$ cat config.mk
export PLATFORM = ihp-sg13g2
export DESIGN_NAME = fetch_unit
export DESIGN_NICKNAME = d
export VERILOG_FILES = /design/src/rtl/fetch_unit.sv
export SDC_FILE = /design/constraint.sdc
export NUM_CORES = 1
export LEC_CHECK = 0
export ABC_AREA = 1
export ABC_CLOCK_PERIOD_IN_PS = 6480
export BUFFER_PORTS_ARGS = -buffer_cell sg13g2_buf_2
export CAP_MARGIN = 20
export CORE_ASPECT_RATIO = 1.1
export CORE_UTILIZATION = 30
export DETAILED_ROUTE_END_ITERATION = 8
export SETUP_SLACK_MARGIN = 0.4
export SLEW_MARGIN = 20
export SYNTH_ARGS = -nofsm -noshare
export SYNTH_HDL_FRONTEND = slang
export SYNTH_SLANG_ARGS = --single-unit
$ cat constraint.sdc
create_clock -name clk -period 6.48 [get_ports clk]
set_input_delay 1.296 -clock clk [delete_from_list [all_inputs] [get_ports clk]]
set_output_delay 1.296 -clock clk [all_outputs]
set_load 0.02 [all_outputs]
$ cat src/rtl/fetch_unit.sv
// Instruction fetch front end: PC register, credit-limited request issue,
// a 2-entry {pc, instr} buffer toward decode and discard of in-flight responses after a redirect.
module fetch_unit #(
  parameter logic [31:0] RESET_PC  = 32'h0000_0000,
  parameter logic [31:0] NOP_INSTR = 32'h0000_0013
) (
  input  logic        clk,
  input  logic        rst,
  output logic        imem_req_valid,
  input  logic        imem_req_ready,
  output logic [31:0] imem_req_addr,
  input  logic        imem_rsp_valid,
  input  logic [31:0] imem_rsp_data,
  input  logic        StallD,
  input  logic        PCSrcE,
  input  logic [31:0] PCTargetE,
  output logic        ValidD,
  output logic [31:0] InstrD,
  output logic [31:0] PCD,
  output logic [31:0] PCPlus4D
);

  typedef enum logic [1:0] {
    S_RESET = 2'd0,
    S_RUN   = 2'd1,
    S_DRAIN = 2'd2
  } state_t;

  state_t      r_state;
  state_t      w_state_next;

  logic [31:0] r_pcf;
  logic [31:0] r_fifo_pc    [2];
  logic [31:0] r_fifo_instr [2];
  logic        r_rd_ptr;
  logic        r_wr_ptr;
  logic [1:0]  r_count;
  logic [31:0] r_tag [2];
  logic        r_tag_rd;
  logic        r_tag_wr;
  logic [1:0]  r_outst;
  logic [1:0]  r_discard;

  logic        w_valid_d;
  logic        w_pop;
  logic        w_rsp_take;
  logic        w_rsp_drop;
  logic        w_push;
  logic [2:0]  w_credit_sum;
  logic        w_req_valid;
  logic        w_hs;
  logic [1:0]  w_outst_next;
  logic [1:0]  w_discard_next;

  assign w_valid_d  = (r_count != 2'd0) && !PCSrcE;
  assign w_pop      = w_valid_d && !StallD;
  // A response with nothing outstanding can only be stale, so it is ignored.
  assign w_rsp_take = imem_rsp_valid && (r_outst != 2'd0);
  assign w_rsp_drop = w_rsp_take && ((r_discard != 2'd0) || PCSrcE);
  assign w_push     = w_rsp_take && !w_rsp_drop;

  // Occupancy is counted after this cycle's pop, so a steady 1-cycle memory
  // sustains one instruction per cycle while the buffer can never overflow.
  assign w_credit_sum = {1'b0, r_count} - {2'b00, w_pop} + {1'b0, r_outst};
  assign w_req_valid  = (r_state != S_RESET) && !rst && !PCSrcE && (w_credit_sum < 3'd2);
  assign w_hs         = w_req_valid && imem_req_ready;
  assign w_outst_next = r_outst + {1'b0, w_hs} - {1'b0, w_rsp_take};

  // Discard count: a redirect reloads it with what is still in flight.
  always_comb begin
    w_discard_next = r_discard;
    if (PCSrcE) begin
      w_discard_next = w_outst_next;
    end else if (w_rsp_take && (r_discard != 2'd0)) begin
      w_discard_next = r_discard - 2'd1;
    end else begin
      w_discard_next = r_discard;
    end
  end

  // Control state register.
  always_ff @(posedge clk or posedge rst) begin
    if (rst) begin
      r_state <= S_RESET;
    end else begin
      r_state <= w_state_next;
    end
  end

  // Control next-state logic.
  always_comb begin
    w_state_next = r_state;
    case (r_state)
      S_RESET: w_state_next = S_RUN;
      S_RUN: begin
        if (PCSrcE && (w_discard_next != 2'd0)) begin
          w_state_next = S_DRAIN;
        end else begin
          w_state_next = S_RUN;
        end
      end
      S_DRAIN: begin
        if (w_discard_next == 2'd0) begin
          w_state_next = S_RUN;
        end else begin
          w_state_next = S_DRAIN;
        end
      end
      default: w_state_next = S_RESET;
    endcase
  end

  // PC, request tags, instruction buffer and counters.
  always_ff @(posedge clk or posedge rst) begin
    if (rst) begin
      r_pcf           <= RESET_PC;
      r_fifo_pc[0]    <= 32'h0000_0000;
      r_fifo_pc[1]    <= 32'h0000_0000;
      r_fifo_instr[0] <= NOP_INSTR;
      r_fifo_instr[1] <= NOP_INSTR;
      r_rd_ptr        <= 1'b0;
      r_wr_ptr        <= 1'b0;
      r_count         <= 2'd0;
      r_tag[0]        <= 32'h0000_0000;
      r_tag[1]        <= 32'h0000_0000;
      r_tag_rd        <= 1'b0;
      r_tag_wr        <= 1'b0;
      r_outst         <= 2'd0;
      r_discard       <= 2'd0;
    end else begin
      r_outst   <= w_outst_next;
      r_discard <= w_discard_next;

      if (PCSrcE) begin
        r_pcf <= {PCTargetE[31:2], 2'b00};
      end else if (w_hs) begin
        r_pcf <= r_pcf + 32'd4;
      end

      // Tags stay queued across a redirect so discarded responses still retire theirs.
      if (w_hs) begin
        r_tag[r_tag_wr] <= r_pcf;
        r_tag_wr        <= ~r_tag_wr;
      end
      if (w_rsp_take) begin
        r_tag_rd <= ~r_tag_rd;
      end

      if (PCSrcE) begin
        r_count  <= 2'd0;
        r_rd_ptr <= 1'b0;
        r_wr_ptr <= 1'b0;
      end else begin
        if (w_push) begin
          r_fifo_pc[r_wr_ptr]    <= r_tag[r_tag_rd];
          r_fifo_instr[r_wr_ptr] <= imem_rsp_data;
          r_wr_ptr               <= ~r_wr_ptr;
        end
        if (w_pop) begin
          r_rd_ptr <= ~r_rd_ptr;
        end
        r_count <= r_count + {1'b0, w_push} - {1'b0, w_pop};
      end
    end
  end

  // Decode-side view of the buffer head.
  always_comb begin
    imem_req_valid = w_req_valid;
    imem_req_addr  = r_pcf;
    ValidD         = w_valid_d;
    if (w_valid_d) begin
      InstrD   = r_fifo_instr[r_rd_ptr];
      PCD      = r_fifo_pc[r_rd_ptr];
      PCPlus4D = r_fifo_pc[r_rd_ptr] + 32'd4;
    end else begin
      InstrD   = NOP_INSTR;
      PCD      = 32'h0000_0000;
      PCPlus4D = 32'h0000_0000;
    end
  end

endmodule
==> results of run 1 <==
final timing paths:
| path | cells after the start | from | endpoint | slack [ns] |
|---|---|---|---|---|
| worst max-delay path | 19 | r_rd_ptr | PCPlus4D[30] | 1.50 |
| worst max register to register | 13 | imem_req_addr[2] | imem_req_addr[28] | 3.50 |
| max in group asynchronous | 8 | rst | r_fifo_instr[44] | 3.72 |
| min in group asynchronous | 2 | rst | r_state[0] | 1.33 |
| worst min-delay path | 2 | r_tag[9] | r_tag[9] | 0.29 |
| worst min register to register | 2 | r_tag[9] | r_tag[9] | 0.29 |
Yosys cell counts (3+ instances only):
| cell | count | share of area (%) |
|---|---|---|
| a21oi_1 | 123 | 5.5 |
| a22oi_1 | 23 | 1.2 |
| and2_1 | 7 | 0.31 |
| buf_1 | 83 | 3.0 |
| dfrbpq_1 | 226 | 55 |
| inv_1 | 117 | 3.1 |
| mux2_1 | 90 | 8.1 |
| nand2_1 | 217 | 7.8 |
| nand2b_1 | 20 | 0.90 |
| nand3_1 | 34 | 1.5 |
| nand3b_1 | 3 | 0.19 |
| nand4_1 | 11 | 0.59 |
| nor2_1 | 127 | 4.6 |
| nor2b_1 | 10 | 0.45 |
| nor3_1 | 13 | 0.58 |
| nor3_2 | 10 | 0.81 |
| o21ai_1 | 108 | 4.8 |
| xnor2_1 | 18 | 1.3 |
kinds of logic after synthesis:
family	count (synthesis)	share of synthesized area, %
compound gates	255	11.7
xor+xnor	18	1.29
buf+inv	203	6.45
flops	226	54.7
mux	90	8.07
other cells	1	0.0359
simple gates	454	17.8
metal layers:
layer   up-vias  part of all wire, %  track usage, %
Metal1     4819                    -               -
Metal2     4163                   48            13.8
Metal3       57                   52            11.4
Metal4        2                 0.48               0
Metal5        -                0.024               0
through the flow:
stage / power [mW] / setup slack [ns] / util [%] / hold slack [ns] / instance area, sq um
after CTS: 5.15 / 1.40 / 36.2 / 0.289 / 24000
after global routing: 5.37 / 0.996 / 36.2 / 0.297 / 24000
after detailed placement: 3.88 / 1.73 / 33.6 / 0.281 / 22300
final: 5.12 / 1.50 / 36.2 / 0.285 / 24000
after global placement: 3.83 / 1.83 / 33.6 / 0.277 / 22300
after floorplan: 3.54 / 1.15 / - / 0.268 / 20300
worst max-delay path: stages, from the launching register on:
cell and delay, ns:
dfrbpq_1 0.25, inv_4 0.06, buf_1 0.17, buf_1 0.21, nand2_1 0.08, nand2_1 0.11, nand2_2 0.09, nor3_2 0.14
nand4_1 0.25, nor3_2 0.17, nand4_1 0.23, nor3_2 0.18, nand4_1 0.46, nor3_2 0.17, nand4_1 0.27, nor3_2 0.20
nand3_1 0.15, nand2_1 0.08, nor2_1 0.04, buf_2 0.10
state kept, by name (all words and copies together), names as in the netlist:
signal	flops
imem_req_addr	30
r_count	2
r_discard	2
r_fifo_instr	64
r_fifo_pc	60
r_outst	2
r_rd_ptr	1
r_state	2
r_tag	60
r_tag_rd	1
r_tag_wr	1
r_wr_ptr	1
power breakdown:
| group | switching, mW | internal, mW |
|---|---|---|
| Sequential | 0.182 | 2.61 |
| Combinational | 0.606 | 0.454 |
| Clock | 0.424 | 0.840 |
| Total | 1.21 | 3.90 |
cell type report:
class,instances,share of cell area [%]
timing repair buffer,325,11.3
multi-input combinational,817,32.7
sequential,226,46.1
tie,6,0.181
inverter,118,2.70
clock buffer,42,7.11
==> run metrics, run 1 <==
number of vias per cell 5.89; Fin. Hold Viols 0; row count 71; pin count of the biggest net entering global routing 9; insertion delay to the later sink of the worst-skew pair 0.29 ns; count of nets left with antenna violations after detail routing 0; instance count after placement with tap cells included 1,492; clock transition at the register clock pins on the worst setup and hold paths after CTS 0.03 ns; global-route wire length before repair 64,800 microns; Synth cell types 25; fraction of layout cells with a size suffix above 1 16.0%; Fmax achieved 0.201 GHz; vias post-DR 9,041; area occupied by multi-input gates 7860 sq um; DR WL Metal4 200 microns; required time of the critical path 5.18 ns; Bufs on Longest Clock Path 3; result of the run completed; sort of element at the end of the critical path output port; die height 307 microns; CP Class reg -> out; area of the placeable core 66,300 sq um; register cell area after layout 11,100 sq um; number of buffers inserted by port buffering 191; GRT Total Usage 6.26%; Top Ports 200; kind of start point of the critical path flip-flop; largest voltage drop on the vdd net 5.05 mV; number of sinks on the clock net 226; average wire length per cell after detail routing 27.2 microns; class of the tightest hold or removal check reg -> reg; Total Neg Setup Slack 0 ns; RSZ-0062 raised after global routing no; number of buffers added by the clock tree synthesis step 38; mean cell area of the mapped netlist 16.2 sq um; clock tree from TritonCTS done; setup bufs post-CTS 0; number of antenna violations at the first check in global routing 0; post-synthesis instance total 1,247; most instantiated flip-flop cell in the synthesis netlist dfrbpq_1; commonest cells after routing, fill and taps aside dfrbpq_1, nand2_1, buf_2; post-route Metal2 wirelength 20,000 microns; Pleak 2780 nW; cts hold-fix bufs 0; register bit total from synthesis 226; maximum fanout along the worst path 8; Arrival @ worst endpoint 3.69 ns; Final Cycle Share 76.9%; drt initial violations 310; Post-CTS Resized 0; Overflow after GRT 0; pins over their fanout limit 0; CTS root buf buf_8; WL Metal3 21,500 microns; worst slew slack as a fraction of its limit 80.4%; proportion of synthesized chip area in sequential cells 54.7%; netlist area before placement 20,200 sq um; Final nets 1,602; Tightest Pin Transition 0.491 ns; Yosys warning count 1; total number of tap cells 0; final WL 41,700 microns; via count of the first global-routing pass 9,708; ant diodes 0; total count of max-transition violations in the final report 0; fillcell total 4,229; largest clock skew in the final design 0.00868 ns; Area Growth Syn to Fin 18.7%; leading cell type in the layout, fill and taps excluded dfrbpq_1; chip width 283 microns; power per cell area 213 nW/um^2; DRC 0; count of final setup violators 0; maximum level of the CTS H-tree 3; count of non-filler cells in the finished layout 1,534; effective utilization at floorplan 30.5%; final estimated routing congestion in global placement 0.530; # Max-Cap Violations 0; iteration count of the initial detailed-routing pass 4; post-route minimum period 4.98 ns; die area 86,900 sq um; Detailed Place HPWL 32,800 microns
(Power assumes the default switching activity.)
==> run 2: changes to the inputs <==
ABC_AREA = 0   (was 1)
ABC_CLOCK_PERIOD_IN_PS = 5220   (was 6480)
clock period = 5.22 ns   (was 6.48 ns; I/O delays follow)
==> run metrics, run 2 <==
number of vias per cell 6.15 (was 5.89); CTS root buf buf_8 (unchanged); sort of element at the end of the critical path output port (unchanged); number of buffers added by the clock tree synthesis step 38 (unchanged); most numerous cell on the critical path buf_1 (was nor3_2); area share of the largest cell type after synthesis 51.7% (was 54.7%); ordered list of cells on the worst path buf_1, buf_1, buf_1, buf_1, nand3_1, o21ai_1, nand3_1, or2_1, nor4_2, mux2_1, buf_2 (was inv_4, buf_1, buf_1, nand2_1, nand2_1, nand2_2, nor3_2, nand4_1, nor3_2, nand4_1, nor3_2, nand4_1, nor3_2, nand4_1, nor3_2, nand3_1, nand2_1, nor2_1, buf_2); number of flip-flops under the largest register name 64 (unchanged); net switching component of the power 1.28 mW (was 1.21 mW); total count of max-transition violations in the final report 0 (unchanged); largest registers in the final layout r_fifo_instr (64), r_fifo_pc (60), r_tag (60) (unchanged); largest clock skew in the final design 0.00794 ns (was 0.00868 ns); Yosys warning count 1 (unchanged); class of the tightest hold or removal check reg -> reg (unchanged); power per cell area 242 nW/um^2 (was 213 nW/um^2); critical-path cell with the highest stage delay nor4_2 (was nand4_1); Bufs on Longest Clock Path 3 (unchanged); leading cell type in the layout, fill and taps excluded dfrbpq_1 (unchanged); area fraction in and, or, nand and nor cells after synthesis 18.4% (was 17.8%); number of buffers inserted by port buffering 191 (unchanged); CP Class reg -> out (unchanged); Tightest Pin Transition 0.471 ns (was 0.491 ns); die height 315 microns (was 307 microns); pins over their fanout limit 0 (unchanged); slowest cell delay on critical path 0.30 ns (was 0.46 ns); DRC 0 (unchanged); most instantiated flip-flop cell in the synthesis netlist dfrbpq_1 (unchanged); area of the placeable core 70,200 sq um (was 66,300 sq um); Post-CTS Resized 0 (unchanged); drt initial violations 342 (was 310); commonest cells after routing, fill and taps aside dfrbpq_1, buf_2, buf_1 (was dfrbpq_1, nand2_1, buf_2); worst slew slack as a fraction of its limit 81.2% (was 80.4%); register with the most flip-flops r_fifo_instr (unchanged); Total Neg Setup Slack 0 ns (unchanged); cts hold-fix bufs 0 (unchanged); chip width 290 microns (was 283 microns); Internal Power 4.68 mW (was 3.90 mW); Most Crowded Layer GR Metal2 (unchanged); most common cell in the netlist dfrbpq_1 (unchanged); count of non-filler cells in the finished layout 1,481 (was 1,534); Clk network pwr share 26.2% (was 24.8%); clock transition at the register clock pins on the worst setup and hold paths after CTS 0.02 ns (was 0.03 ns); post-synthesis xor/xnor area fraction 2.24% (was 1.29%); die area 91,400 sq um (was 86,900 sq um); GRT Total Usage 6.30% (was 6.26%); clock tree from TritonCTS done (unchanged); Metal2 track demand over resource in global routing 15.2% (was 13.8%); count of final setup violators 0 (unchanged); multiplexer share of the synthesized area 10.8% (was 8.07%); global-route wire length before repair 67,600 microns (was 64,800 microns); number of antenna violations at the first check in global routing 0 (unchanged); family of cells with the greatest summed delay on the critical path simple AND/OR/NAND/NOR gates (unchanged); instance count after placement with tap cells included 1,439 (was 1,492); main area contributors after synthesis dfrbpq_1, mux2_1, o21ai_1, nand2_1, a21oi_1 (was dfrbpq_1, mux2_1, nand2_1, a21oi_1, o21ai_1); switching share of total power 21.5% (was 23.7%); cell taking the most area after synthesis dfrbpq_1 (unchanged); final estimated routing congestion in global placement 0.524 (was 0.530); kind of start point of the critical path flip-flop (unchanged); mean cell area of the mapped netlist 17.8 sq um (was 16.2 sq um); RSZ-0062 raised after global routing no (unchanged); pin count of the biggest net entering global routing 9 (unchanged); buffers and inverters on the worst path 5 (was 4); combinational share of power 17.8% (was 20.7%); maximum level of the CTS H-tree 3 (unchanged); setup bufs post-CTS 0 (unchanged); maximum fanout along the worst path 8 (unchanged); post-synthesis instance total 1,206 (was 1,247); insertion delay to the later sink of the worst-skew pair 0.30 ns (was 0.29 ns); Pleak 2990 nW (was 2780 nW); post-route minimum period 3.65 ns; result of the run completed (unchanged); Synth cell types 34 (was 25); iteration count of the initial detailed-routing pass 4 (unchanged); Area Growth Syn to Fin 15.1% (was 18.7%); register bit total from synthesis 226 (unchanged); Metal3 track demand over resource 10.5% (was 11.4%); Fmax achieved 0.274 GHz; register share of total power 56.0% (was 54.5%); Detailed Place HPWL 35,700 microns (was 32,800 microns); Arrival @ worst endpoint 2.60 ns (was 3.69 ns); number of sinks on the clock net 226 (unchanged); total number of tap cells 0 (unchanged); Top Ports 200 (unchanged); # Max-Cap Violations 0 (unchanged); Final Cycle Share 69.8%; top cells by instance count after synthesis dfrbpq_1, nand2_1, mux2_1 (was dfrbpq_1, nand2_1, nor2_1); count of nets left with antenna violations after detail routing 0 (unchanged); GR Layer Usage Metal4 0% (unchanged); complex-gate fraction of the synthesized area 10.2% (was 11.7%); proportion of synthesized chip area in sequential cells 51.7% (was 54.7%); required time of the critical path 4.18 ns (was 5.18 ns); row count 73 (was 71); netlist area before placement 21,400 sq um (was 20,200 sq um); vias post-DR 9,109 (was 9,041); Final nets 1,549 (was 1,602); final WL 44,600 microns (was 41,700 microns); average wire length per cell after detail routing 30.1 microns (was 27.2 microns); Overflow after GRT 0 (unchanged); Fin. Hold Viols 0 (unchanged); largest voltage drop on the vdd net 8.61 mV (was 5.05 mV); main combinational cell family by area after synthesis simple AND/OR/NAND/NOR gates (unchanged); via count of the first global-routing pass 9,611 (was 9,708); effective utilization at floorplan 30.5% (about the same); ant diodes 0 (unchanged); fraction of layout cells with a size suffix above 1 17.0% (was 16.0%); total design power 5.97 mW (was 5.12 mW)
## run 2: kinds of logic (layout without fill, tap and decap cells)
logic type	Yosys count	count (layout)
buffers and inverters	132	402
flip-flops	226	226
multiplexers	127	127
AND/OR/NAND/NOR	452	452
other	1	6
AO/OA/AOI/OAI	235	235
XOR/XNOR	33	33
## run 2: worst paths after layout
check	start	to	slack, ns	cells after the start
max	r_rd_ptr	PCPlus4D[31]	1.57	11
min	r_fifo_pc[30]	r_fifo_pc[30]	0.28	2
max reg2reg	r_outst[1]	r_fifo_instr[14]	3.00	9
min reg2reg	r_fifo_pc[30]	r_fifo_pc[30]	0.28	2
max in group asynchronous	rst	r_fifo_pc[22]	2.92	7
min in group asynchronous	rst	r_outst[1]	1.03	2
## run 2: layout make-up
cell class                      instances  area, sq um
Clock buffer                           42         1710
Fill cell                            4472        45500
Inverter                               26          145
Multi-Input combinational cell        847         8910
Sequential cell                       226        11100
Tie cell                                6         43.5
Timing Repair Buffer                  334         2770
## run 2: through the flow
step,cell area (sq um),hold WS [ns],setup WS [ns],util [%]
final,24700,0.279,1.57,35.1
after floorplan,21500,0.260,2.03,-
after global routing,24700,0.296,1.26,35.1
after global placement,22900,0.272,1.88,32.7
after detailed placement,22900,0.275,1.83,32.7
after CTS,24700,0.282,1.50,35.1
## run 2: worst register-to-register path, stage delays in order, from the launching register on
cell and delay (ns):
dfrbpq_1 0.24, nor2_1 0.08, nor4_2 0.27, nor2b_1 0.20, nand2_1 0.35, buf_1 0.21
buf_1 0.17, buf_1 0.20, buf_1 0.20, mux2_1 0.17
## run 2: power groups by stage
stage | Clock [mW] | Combinational [mW] | Sequential (mW)
5_1_grt | 1.65 | 1.20 | 3.40
3_3_place_gp | 0 | 1.05 | 3.35
6_report | 1.57 | 1.06 | 3.34
4_1_cts | 1.59 | 1.08 | 3.35
3_5_place_dp | 0 | 1.07 | 3.36
2_1_floorplan | 0 | 0.828 | 3.30
## run 2: layer usage
| layer | up-vias | wire, microns | part of all wire [%] |
|---|---|---|---|
| Metal1 | 4810 | - | - |
| Metal2 | 4215 | 23600 | 53 |
| Metal3 | 82 | 20700 | 47 |
| Metal4 | 2 | 259 | 0.58 |
| Metal5 | - | 7 | 0.016 |
==> run 3: changes to the inputs <==
ABC_CLOCK_PERIOD_IN_PS = 3100   (was 5220)
clock period = 3.1 ns   (was 5.22 ns; I/O delays follow)
==> run metrics, run 3 (synthesized netlist as in run 2, its figures left out) <==
post-route minimum period 2.57 ns; final estimated routing congestion in global placement 0.511 (was 0.524); average wire length per cell after detail routing 30.3 microns (was 30.1 microns); cts hold-fix bufs 0 (unchanged); ordered list of cells on the worst path buf_4, buf_2, and4_1, a22oi_1, or3_2, buf_4, nor4_2, a21oi_1, nor3_1, buf_2 (was buf_1, buf_1, buf_1, buf_1, nand3_1, o21ai_1, nand3_1, or2_1, nor4_2, mux2_1, buf_2); required time of the critical path 2.48 ns (was 4.18 ns); critical-path cell with the highest stage delay or3_2 (was nor4_2); pin count of the biggest net entering global routing 9 (unchanged); row count 73 (unchanged); total design power 10.1 mW (was 5.97 mW); iteration count of the initial detailed-routing pass 5 (was 4); slowest cell delay on critical path 0.25 ns (was 0.30 ns); ant diodes 0 (unchanged); Clk network pwr share 26.3% (was 26.2%); first element of the critical path r_rd_ptr (unchanged); combinational share of power 17.7% (was 17.8%); number of flip-flops under the largest register name 64 (unchanged); commonest cells after routing, fill and taps aside dfrbpq_1, buf_2, buf_1 (unchanged); register with the most flip-flops r_fifo_instr (unchanged); count of final setup violators 0 (unchanged); number of sinks on the clock net 226 (unchanged); # Max-Cap Violations 0 (unchanged); fraction of layout cells with a size suffix above 1 18.0% (was 17.0%); maximum fanout along the worst path 8 (unchanged); maximum level of the CTS H-tree 3 (unchanged); largest registers in the final layout r_fifo_instr (64), r_fifo_pc (60), r_tag (60) (unchanged); final worst-path setup slack 0.530 ns (was 1.57 ns); final WL 45,400 microns (was 44,600 microns); insertion delay to the later sink of the worst-skew pair 0.30 ns (about the same); number of buffers added by the clock tree synthesis step 38 (unchanged); Detailed Place HPWL 35,900 microns (was 35,700 microns); total number of tap cells 0 (unchanged); largest clock skew in the final design 0.0123 ns (was 0.00794 ns); via count of the first global-routing pass 9,643 (was 9,611); kind of start point of the critical path flip-flop (unchanged); count of nets left with antenna violations after detail routing 0 (unchanged); CP Class reg -> out (unchanged); Arrival @ worst endpoint 1.95 ns (was 2.60 ns); Total Neg Setup Slack 0 ns (unchanged); global-route wire length before repair 68,700 microns (was 67,600 microns); Final Cycle Share 82.9%; leading cell type in the layout, fill and taps excluded dfrbpq_1 (unchanged); Pleak 2980 nW (was 2990 nW); Bufs on Longest Clock Path 3 (unchanged); clock transition at the register clock pins on the worst setup and hold paths after CTS 0.02 ns (about the same); power per cell area 405 nW/um^2 (was 242 nW/um^2); effective utilization at floorplan 30.5% (unchanged); drt initial violations 443 (was 342); min-delay src r_fifo_pc[59] (was r_fifo_pc[30]); switching share of total power 21.6% (was 21.5%); chip width 290 microns (unchanged); die height 315 microns (unchanged); Area Growth Syn to Fin 16.0% (was 15.1%); number of antenna violations at the first check in global routing 0 (unchanged); Top Ports 200 (unchanged); worst slew slack as a fraction of its limit 85.4% (was 81.2%); Tightest Pin Transition 0.366 ns (was 0.471 ns); r2r startpoint r_count[0] (was r_outst[1]); vias post-DR 9,200 (was 9,109); register share of total power 56.0% (about the same); GRT Total Usage 6.43% (was 6.30%); number of vias per cell 6.15 (about the same); largest voltage drop on the vdd net 11.4 mV (was 8.61 mV); area of the placeable core 70,200 sq um (unchanged); total count of max-transition violations in the final report 0 (unchanged); class of the tightest hold or removal check reg -> reg (unchanged); Fmax achieved 0.389 GHz; result of the run completed (unchanged); CTS root buf buf_8 (unchanged); pins over their fanout limit 0 (unchanged); Internal Power 7.88 mW (was 4.68 mW); RSZ-0062 raised after global routing yes (was no); Fin. Hold Viols 0 (unchanged); net switching component of the power 2.17 mW (was 1.28 mW); clock tree from TritonCTS done (unchanged); sort of element at the end of the critical path output port (unchanged); Overflow after GRT 0 (unchanged); Final nets 1,565 (was 1,549); die area 91,400 sq um (unchanged); DRC 0 (unchanged); number of buffers inserted by port buffering 191 (unchanged); Place WS 0.517 ns (was 1.83 ns)
## run 3: final timing paths
| path | end | slack [ns] | depth (start not counted) |
|---|---|---|---|
| setup reg to reg | imem_req_addr[25] | 1.21 | 8 |
| min in group asynchronous | r_tag[36] | 0.58 | 2 |
| setup / recovery | PCPlus4D[30] | 0.53 | 10 |
| max in group asynchronous | r_fifo_instr[6] | 1.77 | 5 |
| hold reg to reg | r_fifo_pc[59] | 0.28 | 2 |
| hold / removal | r_fifo_pc[59] | 0.28 | 2 |
## run 3: final cells by class
type	count	area (sq um)
Fill cell	4468	45400
Multi-Input combinational cell	847	8920
Sequential cell	226	11100
Timing Repair Buffer	350	2940
Tie cell	6	43.5
Inverter	26	149
Clock buffer	42	1710
## run 3: repair_timing
| item | CTS | global route |
|---|---|---|
| endpoints found under the setup margin | 16 | 17 |
| gates resized for setup | 6 | 8 |
| setup buffers | 2 | 8 |
| pin swaps | 2 | 5 |
## run 3: power groups by stage
stage	logic [mW]	registers, mW	clock network [mW]
floorplan	1.39	5.55	0
global placement	1.75	5.64	0
detailed placement	1.79	5.67	0
CTS	1.80	5.64	2.68
global route	2.00	5.72	2.79
finish	1.78	5.63	2.65
## run 3: routing by layer
layer / global-route usage, % / routed length [microns]
Metal5: 0 / 0
Metal4: 0 / 668
Metal3: 10.4 / 20700
Metal2: 15.8 / 24000
## run 3: critical path, delay by kind of cell, from the launching register on
family,cells,cell delay [ns]
and+or+nand+nor,4,0.69
buffers and inverters,4,0.50
DFF,1,0.23
AOI/OAI and AO/OA,2,0.22
## run 3: metrics by stage
| stage | utilization (%) | cell area [sq um] | cells | hold WS [ns] |
|---|---|---|---|---|
| final | 35.4 | 24800 | 1497 | 0.280 |
| after global placement | 32.8 | 23000 | 1445 | 0.271 |
| after detailed placement | 32.8 | 23000 | 1445 | 0.274 |
| after global routing | 35.4 | 24800 | 1497 | 0.293 |
| after floorplan | - | 21500 | 1211 | 0.260 |
| after CTS | 35.2 | 24700 | 1489 | 0.282 |
